File: src/rtl/alu_arbiter.sv
// ---------------------------------------------------------------------------
// alu_arbiter
//   Round-robin arbiter that lets NUM_REQ requesters share one external
//   combinational ALU. A granted request's operands are latched onto alu_*,
//   held for one EXEC cycle, and the ALU outputs are then captured onto a
//   single valid/ready response channel tagged with the owner's index.
//
//   Optional build macro: ALU_ARB_STATS_EN adds op_count / zero_count
//   (16-bit wrapping response-handshake counters).
//
// Ports
//   clk, rst               clock, asynchronous active-high reset
//   req_valid/req_ready    per-requester handshake (req_ready one-hot or 0)
//   req_a/req_b/req_op     flat per-requester operands, slice i = requester i
//   alu_a/alu_b/alu_sel    latched operands to the external ALU
//   alu_result/carry/zero  ALU outputs, sampled at the end of EXEC
//   rsp_valid/rsp_ready    response handshake
//   rsp_id/result/carry/zero  captured response
//   op_count, zero_count   (ALU_ARB_STATS_EN only) handshake statistics
// ---------------------------------------------------------------------------
module alu_arbiter #(
  parameter int WIDTH   = 8,
  parameter int NUM_REQ = 4,
  parameter int ID_W    = 2
) (
  input  logic                     clk,
  input  logic                     rst,
  input  logic [NUM_REQ-1:0]       req_valid,
  output logic [NUM_REQ-1:0]       req_ready,
  input  logic [NUM_REQ*WIDTH-1:0] req_a,
  input  logic [NUM_REQ*WIDTH-1:0] req_b,
  input  logic [NUM_REQ*3-1:0]     req_op,
  output logic [WIDTH-1:0]         alu_a,
  output logic [WIDTH-1:0]         alu_b,
  output logic [2:0]               alu_sel,
  input  logic [WIDTH-1:0]         alu_result,
  input  logic                     alu_carry,
  input  logic                     alu_zero,
  output logic                     rsp_valid,
  input  logic                     rsp_ready,
  output logic [ID_W-1:0]          rsp_id,
  output logic [WIDTH-1:0]         rsp_result,
  output logic                     rsp_carry,
  output logic                     rsp_zero
`ifdef ALU_ARB_STATS_EN
  ,output logic [15:0]             op_count
  ,output logic [15:0]             zero_count
`endif
);

  typedef enum logic [1:0] {IDLE, EXEC, RESP} state_t;

  state_t                      state_q;
  logic [ID_W-1:0]             ptr_q;
  logic [ID_W-1:0]             own_q;
  logic [ID_W-1:0]             gnt;
  logic                        any_vld;
  int                          rr_idx;

  // Packed per-requester views of the flat operand buses.
  logic [NUM_REQ-1:0][WIDTH-1:0] a_v;
  logic [NUM_REQ-1:0][WIDTH-1:0] b_v;
  logic [NUM_REQ-1:0][2:0]       op_v;

  assign a_v  = req_a;
  assign b_v  = req_b;
  assign op_v = req_op;

  // First valid requester at or above ptr_q, wrapping past NUM_REQ-1.
  always_comb begin
    gnt     = '0;
    any_vld = 1'b0;
    rr_idx  = 0;
    for (int k = 0; k < NUM_REQ; k++) begin
      rr_idx = int'(ptr_q) + k;
      if (rr_idx >= NUM_REQ) rr_idx = rr_idx - NUM_REQ;
      if (!any_vld && req_valid[rr_idx]) begin
        any_vld = 1'b1;
        gnt     = ID_W'(rr_idx);
      end
    end
  end

  // Gated by rst so the grant cannot show while reset is held.
  assign req_ready = (state_q == IDLE && any_vld && !rst)
                     ? (NUM_REQ'(1) << gnt) : '0;

  wire rsp_hs = (state_q == RESP) && rsp_ready;

  always_ff @(posedge clk or posedge rst) begin
    if (rst) begin
      state_q    <= IDLE;
      ptr_q      <= '0;
      own_q      <= '0;
      alu_a      <= '0;
      alu_b      <= '0;
      alu_sel    <= '0;
      rsp_valid  <= 1'b0;
      rsp_id     <= '0;
      rsp_result <= '0;
      rsp_carry  <= 1'b0;
      rsp_zero   <= 1'b0;
    end else begin
      case (state_q)
        IDLE: if (any_vld) begin
          alu_a   <= a_v[gnt];
          alu_b   <= b_v[gnt];
          alu_sel <= op_v[gnt];
          own_q   <= gnt;
          state_q <= EXEC;
        end
        EXEC: begin
          rsp_result <= alu_result;
          rsp_carry  <= alu_carry;
          rsp_zero   <= alu_zero;
          rsp_id     <= own_q;
          rsp_valid  <= 1'b1;
          state_q    <= RESP;
        end
        RESP: if (rsp_ready) begin
          rsp_valid <= 1'b0;
          ptr_q     <= (own_q == ID_W'(NUM_REQ-1)) ? '0 : own_q + 1'b1;
          state_q   <= IDLE;
        end
        default: state_q <= IDLE;
      endcase
    end
  end

`ifdef ALU_ARB_STATS_EN
  logic [15:0] op_cnt_q;
  logic [15:0] zero_cnt_q;

  // Plain 16-bit adders wrap 0xFFFF -> 0 naturally.
  always_ff @(posedge clk or posedge rst) begin
    if (rst) begin
      op_cnt_q   <= '0;
      zero_cnt_q <= '0;
    end else if (rsp_hs) begin
      op_cnt_q <= op_cnt_q + 16'd1;
      if (rsp_zero) zero_cnt_q <= zero_cnt_q + 16'd1;
    end
  end

  assign op_count   = op_cnt_q;
  assign zero_count = zero_cnt_q;
`else
  logic unused_hs;
  assign unused_hs = rsp_hs;
`endif

endmodule

File: config.mk
export PLATFORM = ihp-sg13g2
export DESIGN_NAME = alu_arbiter
export DESIGN_NICKNAME = d
export VERILOG_FILES = /design/src/rtl/alu_arbiter.sv
export SDC_FILE = /design/constraint.sdc
export NUM_CORES = 1
export LEC_CHECK = 0
export BUFFER_PORTS_ARGS = -buffer_cell sg13g2_buf_2
export CORE_MARGIN = 20
export CORE_UTILIZATION = 48
export DETAILED_ROUTE_END_ITERATION = 8
export GPL_TIMING_DRIVEN = 0
export PLACE_DENSITY = 0.79
export SETUP_SLACK_MARGIN = 0.1
export SYNTH_ARGS = -nofsm -noshare
export SYNTH_HDL_FRONTEND = slang
export SYNTH_SLANG_ARGS = --single-unit
File: constraint.sdc
create_clock -name clk -period 1.29 [get_ports clk]
set_clock_uncertainty 0.1 [all_clocks]
set_input_delay 0.1935 -clock clk [delete_from_list [all_inputs] [get_ports clk]]
set_output_delay 0.1935 -clock clk [all_outputs]
set_load 0.02 [all_outputs]
## Yosys cells after proc, flatten, opt, wreduce, memory -nomap -nowiden

Index checks and enable logic that the tools add are counted.

| storage, ports and cells | value |
|---|---|
| bits in registers | 38 |
| input port bits | 93 |

| cells by class | value |
|---|---|
| add/subtract/negate cells | 8 |
| magnitude comparators | 9 |
| eq/ne operators | 5 |
| shift-type cells | 1 |
| mux-type cells | 37 |
| reduce and logical (&&, ||, !) cells | 15 |

Operators by type and width:

| operator | number |
|---|---|
| $lt 32x4->1 const B | 4 |
| $mux 32 | 4 |
| $bmux 8 s2 | 2 |
| $mux 8 | 2 |
| $mux 2 | 7 |
| $mux 1 | 13 |
| $sub 3x3->4 const B | 3 |
| $ge 3x3->1 const B | 3 |
| $bmux 1 s2 | 4 |
| $reduce_and 2->1 | 4 |
| $add 2x2->3 const B | 2 |
| $bmux 3 s2 | 1 |
| $pmux 2 s3 | 1 |
| $logic_and 1x1->1 | 5 |
| $eq 2x2->1 const B | 2 |
| $logic_not 1->1 | 4 |
| $mux 4 | 1 |
| $ne 2x2->1 const B | 2 |
| $shl 1x2->4 const A | 1 |
| $sub 2x3->4 const B | 1 |
| $add 2x1->3 const B | 1 |
| $ge 2x3->1 const B | 1 |
| $lt 2x3->1 const B | 1 |
| $mux 3 | 1 |
| 5 further kinds | 5 |

## Depth between registers and ports, before layout

Gate-level depths: netlist of run 1.

| logic depth | value |
|---|---|
| depth in word-level cells | 18 |
| depth in mapped cells | 8 |

## Worst setup path after synthesis of run 1

No wires, ideal clock.

| timing path | value |
|---|---|
| path kind | flip-flop to output port |
| start | register ptr_q[1] |
| end | output req_ready[3] |
| arrival | 0.846 ns |
| slack | 0.150 ns |
| stages on the path, launching flop included | 6 |
| path buffers | 2 |
| path through | dfrbpq_1 > buf_16 > o21ai_1 > a221oi_1 > buf_2 > and2_1 |

| on the way | value |
|---|---|
| longest elaborated chain between the ends | 18 |

RTL lines:

| item | RTL line | text |
|---|---|---|
| start: declaration | 54 | `logic [ID_W-1:0] ptr_q;` |
| start signal: assignment | 122 | `ptr_q <= (own_q == ID_W'(NUM_REQ-1)) ? '0 : own_q + 1'b1;` |
| parallel branches: the longest is 17 deep, another holds $sub 3x3->4 | -- |  |
| $mux 4 (*) | 86 | `? (NUM_REQ'(1) << gnt) : '0;` |
| end: declaration | 29 | `output logic [NUM_REQ-1:0] req_ready,` |

Every way passes the cells marked *. The select of a mux whose other input is x is not followed.

## Worst setup path in the final report of run 1

| timing path | value |
|---|---|
| start | register ptr_q[1] |
| end | register alu_a[1] |

| on the way | value |
|---|---|
| longest elaborated chain between the ends | 17 |

RTL lines:

| item | RTL line | text |
|---|---|---|
| parallel branches: the longest is 17 deep, another holds $sub 3x3->4 | -- |  |
| end signal: assignment | 106 | `alu_a <= a_v[gnt];` |
| end: declaration | 33 | `output logic [WIDTH-1:0] alu_a,` |

Parallel ways; which one is timed is not known. The select of a mux whose other input is x is not followed.
A chain may end at the register's enable or synchronous reset.

==> impl_metrics.toml, run 1 <==
[clocking]
cts_max_level = 3
insertion_delay_ns = 0.22
holdBufCountCts = 0
root_buffer = "buf_4"
clkSinkCount = 38
clockBufferDepth = 2
cts_tree = "built"
cts_buffers = 9
clk_pin_slew_worst_paths_ns = 0.04

[yosys]
synth_area_per_cell_um2 = 17.2
synth.net_count = 340
yosysUniqueCellTypes = 28
yosys_warnings = 1
synth_seq_area_share = 0.438
synth_common_cells = "dfrbpq_1, o21ai_1, inv_1"
yosysTopAreaCell = "dfrbpq_1"
netlist_instances = 247
synthFlopType = "dfrbpq_1"
syn-cell-area_um2 = 4250
ys_ff_latch = 38
synth.most_common_cell = "dfrbpq_1"
ys_top_cells_by_area = "dfrbpq_1, a221oi_1, a21o_1"
netlist.area_leader.share = 0.438

[global_route]
grt_max_degree = 9
grt-ovfl-total = 0
grt_use_total = 0.107
antenna_found_initial = 0
grt_pass1_vias = 2799
grt_pass1_wl_um = 20700

[die]
fp.dieW_um = 134
num_rows = 24
die_area_um2 = 18000
core_um2 = 8490
ios = 129
die_height_um = 134
initial_utilization = 0.500
num_tap_cells = 0

[timing]
hold_viol = 0
period_needed_ns = 1.72
drv_fanout = 0
slew_headroom = 0.899
setup_ws_ns = -0.430
min_period_over_period = 1.33
max_slew.worst_pin.slew_ns = 0.253
fmax_mhz = 581
drv_slew = 0
rsz0062_at_grt = "yes"
setup_viol = 24

[detailed_routing]
postRouteAntennaNets = 0
routed-via-count = 2925
routed_wl_um = 14500
firstDrtPassIters = 4
drt-initial-drc-count = 237
drcViolationCount = 0
wl_per_cell_um = 31.9
viasPerCell = 6.43

[critical_path]
worstPathMaxFanout = 5
arrival_ns = 1.72
critPathCaptureType = "register"
critical_path_class = "reg2reg"
cp-start-kind = "register"
required_ns = 1.29
r2r-start = "ptr_q[1]$_DFFE_PP0P_"
startpoint = "ptr_q[1]$_DFFE_PP0P_"

[run_status]
violations = "setup timing"
outcome = "complete, but fails checks"

[final_layout]
syn_to_final_growth_pct = 52.6
multi_input_area_um2 = 1830
n_antenna_cell = 0
fin_util = 0.763
regArea_um2 = 1870
n_fill_cell = 334
drive_gt1_frac = 0.424
nNetsFinal = 548

[run]
cap_violations = 0

[pwr]
total_power_mw = 6.84
ir_drop_mv = 12.9
power-per-cell-area_nw_per_um2 = 1050
power_leakage_nw = 197

[placed_design]
place_ws_ns = -0.493
io_buffers = 128
hpwl_um = 10400
place_congestion = 0.602

[worst_hold_path]
hp-class = "in2reg"
min_from = "alu_result[7]"
-- cell families after synthesis --
group / share of synthesized area
AND/OR/NAND/NOR: 0.109
XOR/XNOR: 0.00342
AO/OA/AOI/OAI: 0.266
buffers and inverters: 0.133
multiplexers: 0.0513
flip-flops: 0.438
-- per-stage QoR --
stage               TNS, ns  instances  hold slack, ns  area [um2]
global route          -8.38        455          0.0394        6480
finish                -6.99        455          0.0598        6480
CTS                   -4.15        443          0.0541        6360
floorplan                 0        247           0.169        4250
detailed placement    -7.45        401           0.187        5600
global placement      -8.93        375           0.185        5410
-- area by class of cell --
| cell class | count | area share |
|---|---|---|
| timing repair buffer | 197 | 0.316 |
| sequential | 38 | 0.288 |
| clock inverter | 2 | 0.00168 |
| multi-input combinational | 160 | 0.282 |
| clock buffer | 9 | 0.0202 |
| inverter | 28 | 0.0260 |
| buffer | 21 | 0.0661 |
-- power by group --
group,switching [mW],total (mW),internal (mW)
logic,1.70,3.64,1.93
registers,0.226,2.65,2.43
clock network,0.287,0.547,0.261
total,2.22,6.84,4.62
-- critical path, cell delays in order (launching register included) --
cell and delay [ns]:
dfrbpq_2 0.20, buf_16 0.08, buf_16 0.07, o21ai_1 0.13, a221oi_1 0.14, buf_1 0.10, buf_1 0.07, buf_1 0.07
buf_1 0.07, buf_2 0.07, buf_1 0.07, buf_1 0.06, buf_1 0.06, buf_2 0.08, a221oi_1 0.14, a22oi_1 0.07
-- sequential cells by signal, indices dropped and copies added (netlist names) --
name and count:
rsp_carry 1, alu_sel 3, rsp_result 8, state_q 2, rsp_valid 1, alu_a 8
own_q 2, alu_b 8, rsp_id 2, rsp_zero 1, ptr_q 2
-- worst paths after layout --
path	end	slack [ns]	depth (start not counted)
worst min register to register	alu_a[5]$_DFFE_PP0P_	0.20	2
worst max-delay path	alu_a[1]$_DFFE_PP0P_	-0.43	15
worst min-delay path	rsp_result[7]$_DFFE_PP0P_	0.06	2
worst max register to register	alu_a[1]$_DFFE_PP0P_	-0.43	15
min in group asynchronous	alu_a[1]$_DFFE_PP0P_	0.31	3
max in group asynchronous	state_q[0]$_DFFE_PP0P_	0.19	5
-- cell usage in the layout (no fill, tap or decap) --
cell type,netlist,final
inv_2,3,2
mux2_1,12,12
nor2b_2,1,2
dfrbpq_1,38,36
or2_2,1,1
xor2_1,1,1
and2_2,0,1
a22oi_1,20,20
buf_4,2,9
nor2_2,0,1
nand2_1,5,5
inv_8,0,1
nand2b_2,1,1
buf_8,7,25
nor3_1,1,1
buf_1,3,45
a221oi_1,23,23
dfrbpq_2,0,2
nor2_1,7,6
nor2b_1,2,1
nand4_1,2,2
buf_2,6,142
nand2b_1,3,3
and2_1,4,3
and4_1,2,2
inv_1,25,27
or3_1,1,1
a21oi_1,4,4
buf_16,3,6
o21ai_1,26,26
nand3_1,20,20
a21o_1,24,24
-- metal layers --
layer | track usage | vias to the layer above | wire [um]
Metal4 | 0.00479 | 4 | 1210
Metal1 | - | 1362 | -
Metal5 | 0 | - | 22
Metal2 | 0.302 | 1380 | 7750
Metal3 | 0.144 | 179 | 5520
-- repair_timing --
action                     CTS  global route
setup endpoints to repair   32            32
pin swaps                   19             8
resized for setup           61             8
setup buffers               31            12
Note: power is estimated with default switching activity, not from simulation.
==> run 2, diff against run 1 <==
- REMOVE_ABC_BUFFERS: not set -> 1
==> run 2 against run 1 <==
- the flow still finishes with violations (setup timing)
- sequential power about the same
- clock-buffer cell count unchanged
- worst hold slack about the same
- final cell count decreased by 4.2%
- flip-flop and latch count unchanged
- utilization decreased by 3.9 points
- setup slack improved by 0.29 ns
- clock power decreased by 2%
- maximum frequency increased by 20%
- register-to-register slack improved by 0.39 ns
- combinational power decreased by 11%
- via count decreased by 8.1%
- largest cell class unchanged
==> impl_metrics.toml, run 2 (same netlist as run 1, synthesis figures left out) <==
[timing]
drv_fanout = 0
max_slew.worst_pin.slew_ns = 0.254
setup_tns_ns = -0.793
rsz0062_at_grt = "yes"
period_needed_ns = 1.43
min_period_over_period = 1.11
fmax_mhz = 700
slew_headroom = 0.899
setup_ws_ns = -0.138
setup_viol = 18
hold_ws_ns = 0.0596
drv_slew = 0
hold_viol = 0

[global_route]
grt_max_degree = 9
grt_use_total = 0.101
grt-ovfl-total = 0
antenna_found_initial = 0
grt_pass1_wl_um = 19500
grt_pass1_vias = 2716

[pwr]
p_int_mw = 4.33
p_seq_frac = 0.412
p_sw_mw = 2.08
ir_drop_mv = 11.9
power-per-cell-area_nw_per_um2 = 1040
power_leakage_nw = 199
switching_share = 0.324
comb_power_share = 0.504
total_power_mw = 6.42
p_clk_frac = 0.084

[die]
core_um2 = 8490
fp.dieW_um = 134
num_tap_cells = 0
initial_utilization = 0.500
die_height_um = 134
num_rows = 24
ios = 129
die_area_um2 = 18000

[clocking]
cts_tree = "built"
holdBufCountCts = 0
cts_max_level = 3
clkSinkCount = 38
insertion_delay_ns = 0.22
cts_buffers = 9
clk_pin_slew_worst_paths_ns = 0.04
root_buffer = "buf_4"
clockBufferDepth = 2

[detailed_routing]
routed_wl_um = 13500
postRouteAntennaNets = 0
route.metal3.wl_um = 5840
wl_per_cell_um = 30.9
wl_metal4_um = 526
viasPerCell = 6.17
drt-initial-drc-count = 158
metal2_length_um = 7100
firstDrtPassIters = 4
drcViolationCount = 0
routed-via-count = 2688

[final_layout]
mostFrequentLayoutCell = "buf_2"
finish.instance_area_um2 = 6150
syn_to_final_growth_pct = 44.9
stdcell_count = 436
mostFrequentLayoutCells = "buf_2, dfrbpq_1, buf_1, inv_1, o21ai_1"
reg_top3 = "alu_a: 8 flops, alu_b: 8 flops, rsp_result: 8 flops"
drive_gt1_frac = 0.438
nNetsFinal = 529
n_fill_cell = 396
n_antenna_cell = 0
fin_util = 0.725

[placed_design]
hpwl_um = 10200
dpl_cell_area_um2 = 5280
dp_cells = 392
place_congestion = 0.590
io_buffers = 128
place_ws_ns = -0.463

[critical_path]
critical_path_class = "reg2out"
required_ns = 1.00
arrival_ns = 1.13
critPathCaptureType = "output pin"
rr_endpoint = "alu_a[6]$_DFFE_PP0P_"
ff2ff_path_depth = 9
r2r_slack_ns = -0.04
worstPathMaxFanout = 6
cp-start-kind = "register"
r2r-start = "ptr_q[1]$_DFFE_PP0P_"

[worst_hold_path]
min_to = "rsp_result[6]$_DFFE_PP0P_"
min_from = "alu_result[6]"
hold_depth = 2
hp-class = "in2reg"

[run_status]
violations = "setup timing"
outcome = "complete, but fails checks"

[run]
cap_violations = 0
run 2: cell types whose count changed in the layout (fill, tap and decap cells not counted), sizes merged:
| cell | before | now |
|---|---|---|
| buf | 227 | 208 |
run 2: repair_timing:
item,in CTS,in global routing
hold endpoints to repair,0,0
cloned,0,0
endpoints found under the setup margin,25,25
pin swaps,24,16
setup buffers,25,8
gates resized for setup,65,19
run 2: layout make-up:
cell class / instances / area, um2 / area share
inverter: 28 / 158 / 0.0256
timing repair buffer: 199 / 2150 / 0.349
sequential: 38 / 1870 / 0.304
clock buffer: 9 / 131 / 0.0212
clock inverter: 2 / 10.9 / 0.00177
multi-input combinational: 160 / 1840 / 0.299
run 2: power groups by stage:
stage,clock network (mW),logic (mW),registers [mW]
finish,0.537,3.23,2.64
global route,0.586,3.47,2.68
CTS,0.543,3.01,2.64
detailed placement,0,2.46,2.65
global placement,0,2.24,2.65
floorplan,0,1.16,2.90
run 2: worst max-delay path, cell delays in order, from the launching register on:
cell	delay (ns)
dfrbpq_2	0.21
inv_2	0.07
o21ai_1	0.08
a221oi_1	0.21
buf_2	0.16
and2_1	0.10
buf_2	0.10
run 2: metal layers:
layer / vias to the layer above / GRT usage / share of wire
Metal4: 0 / 0.000799 / 0.039
Metal3: 88 / 0.155 / 0.43
Metal1: 1320 / - / -
Metal2: 1280 / 0.261 / 0.53
Metal5: - / 0 / 0
run 2: worst max path at each step:
stage                               startpoint                    to  slack [ns]  cells after the start
after floorplan                   req_valid[1]          req_ready[0]       -0.17                      5
after global placement            req_valid[3]  alu_b[0]$_DFFE_PP0P_       -0.71                      6
after detailed placement          req_valid[3]          req_ready[2]       -0.46                     10
after CTS                 ptr_q[1]$_DFFE_PP0P_          req_ready[3]       -0.14                      6
after global routing      ptr_q[1]$_DFFE_PP0P_          req_ready[1]       -0.24                      6
final                     ptr_q[1]$_DFFE_PP0P_          req_ready[1]       -0.14                      6
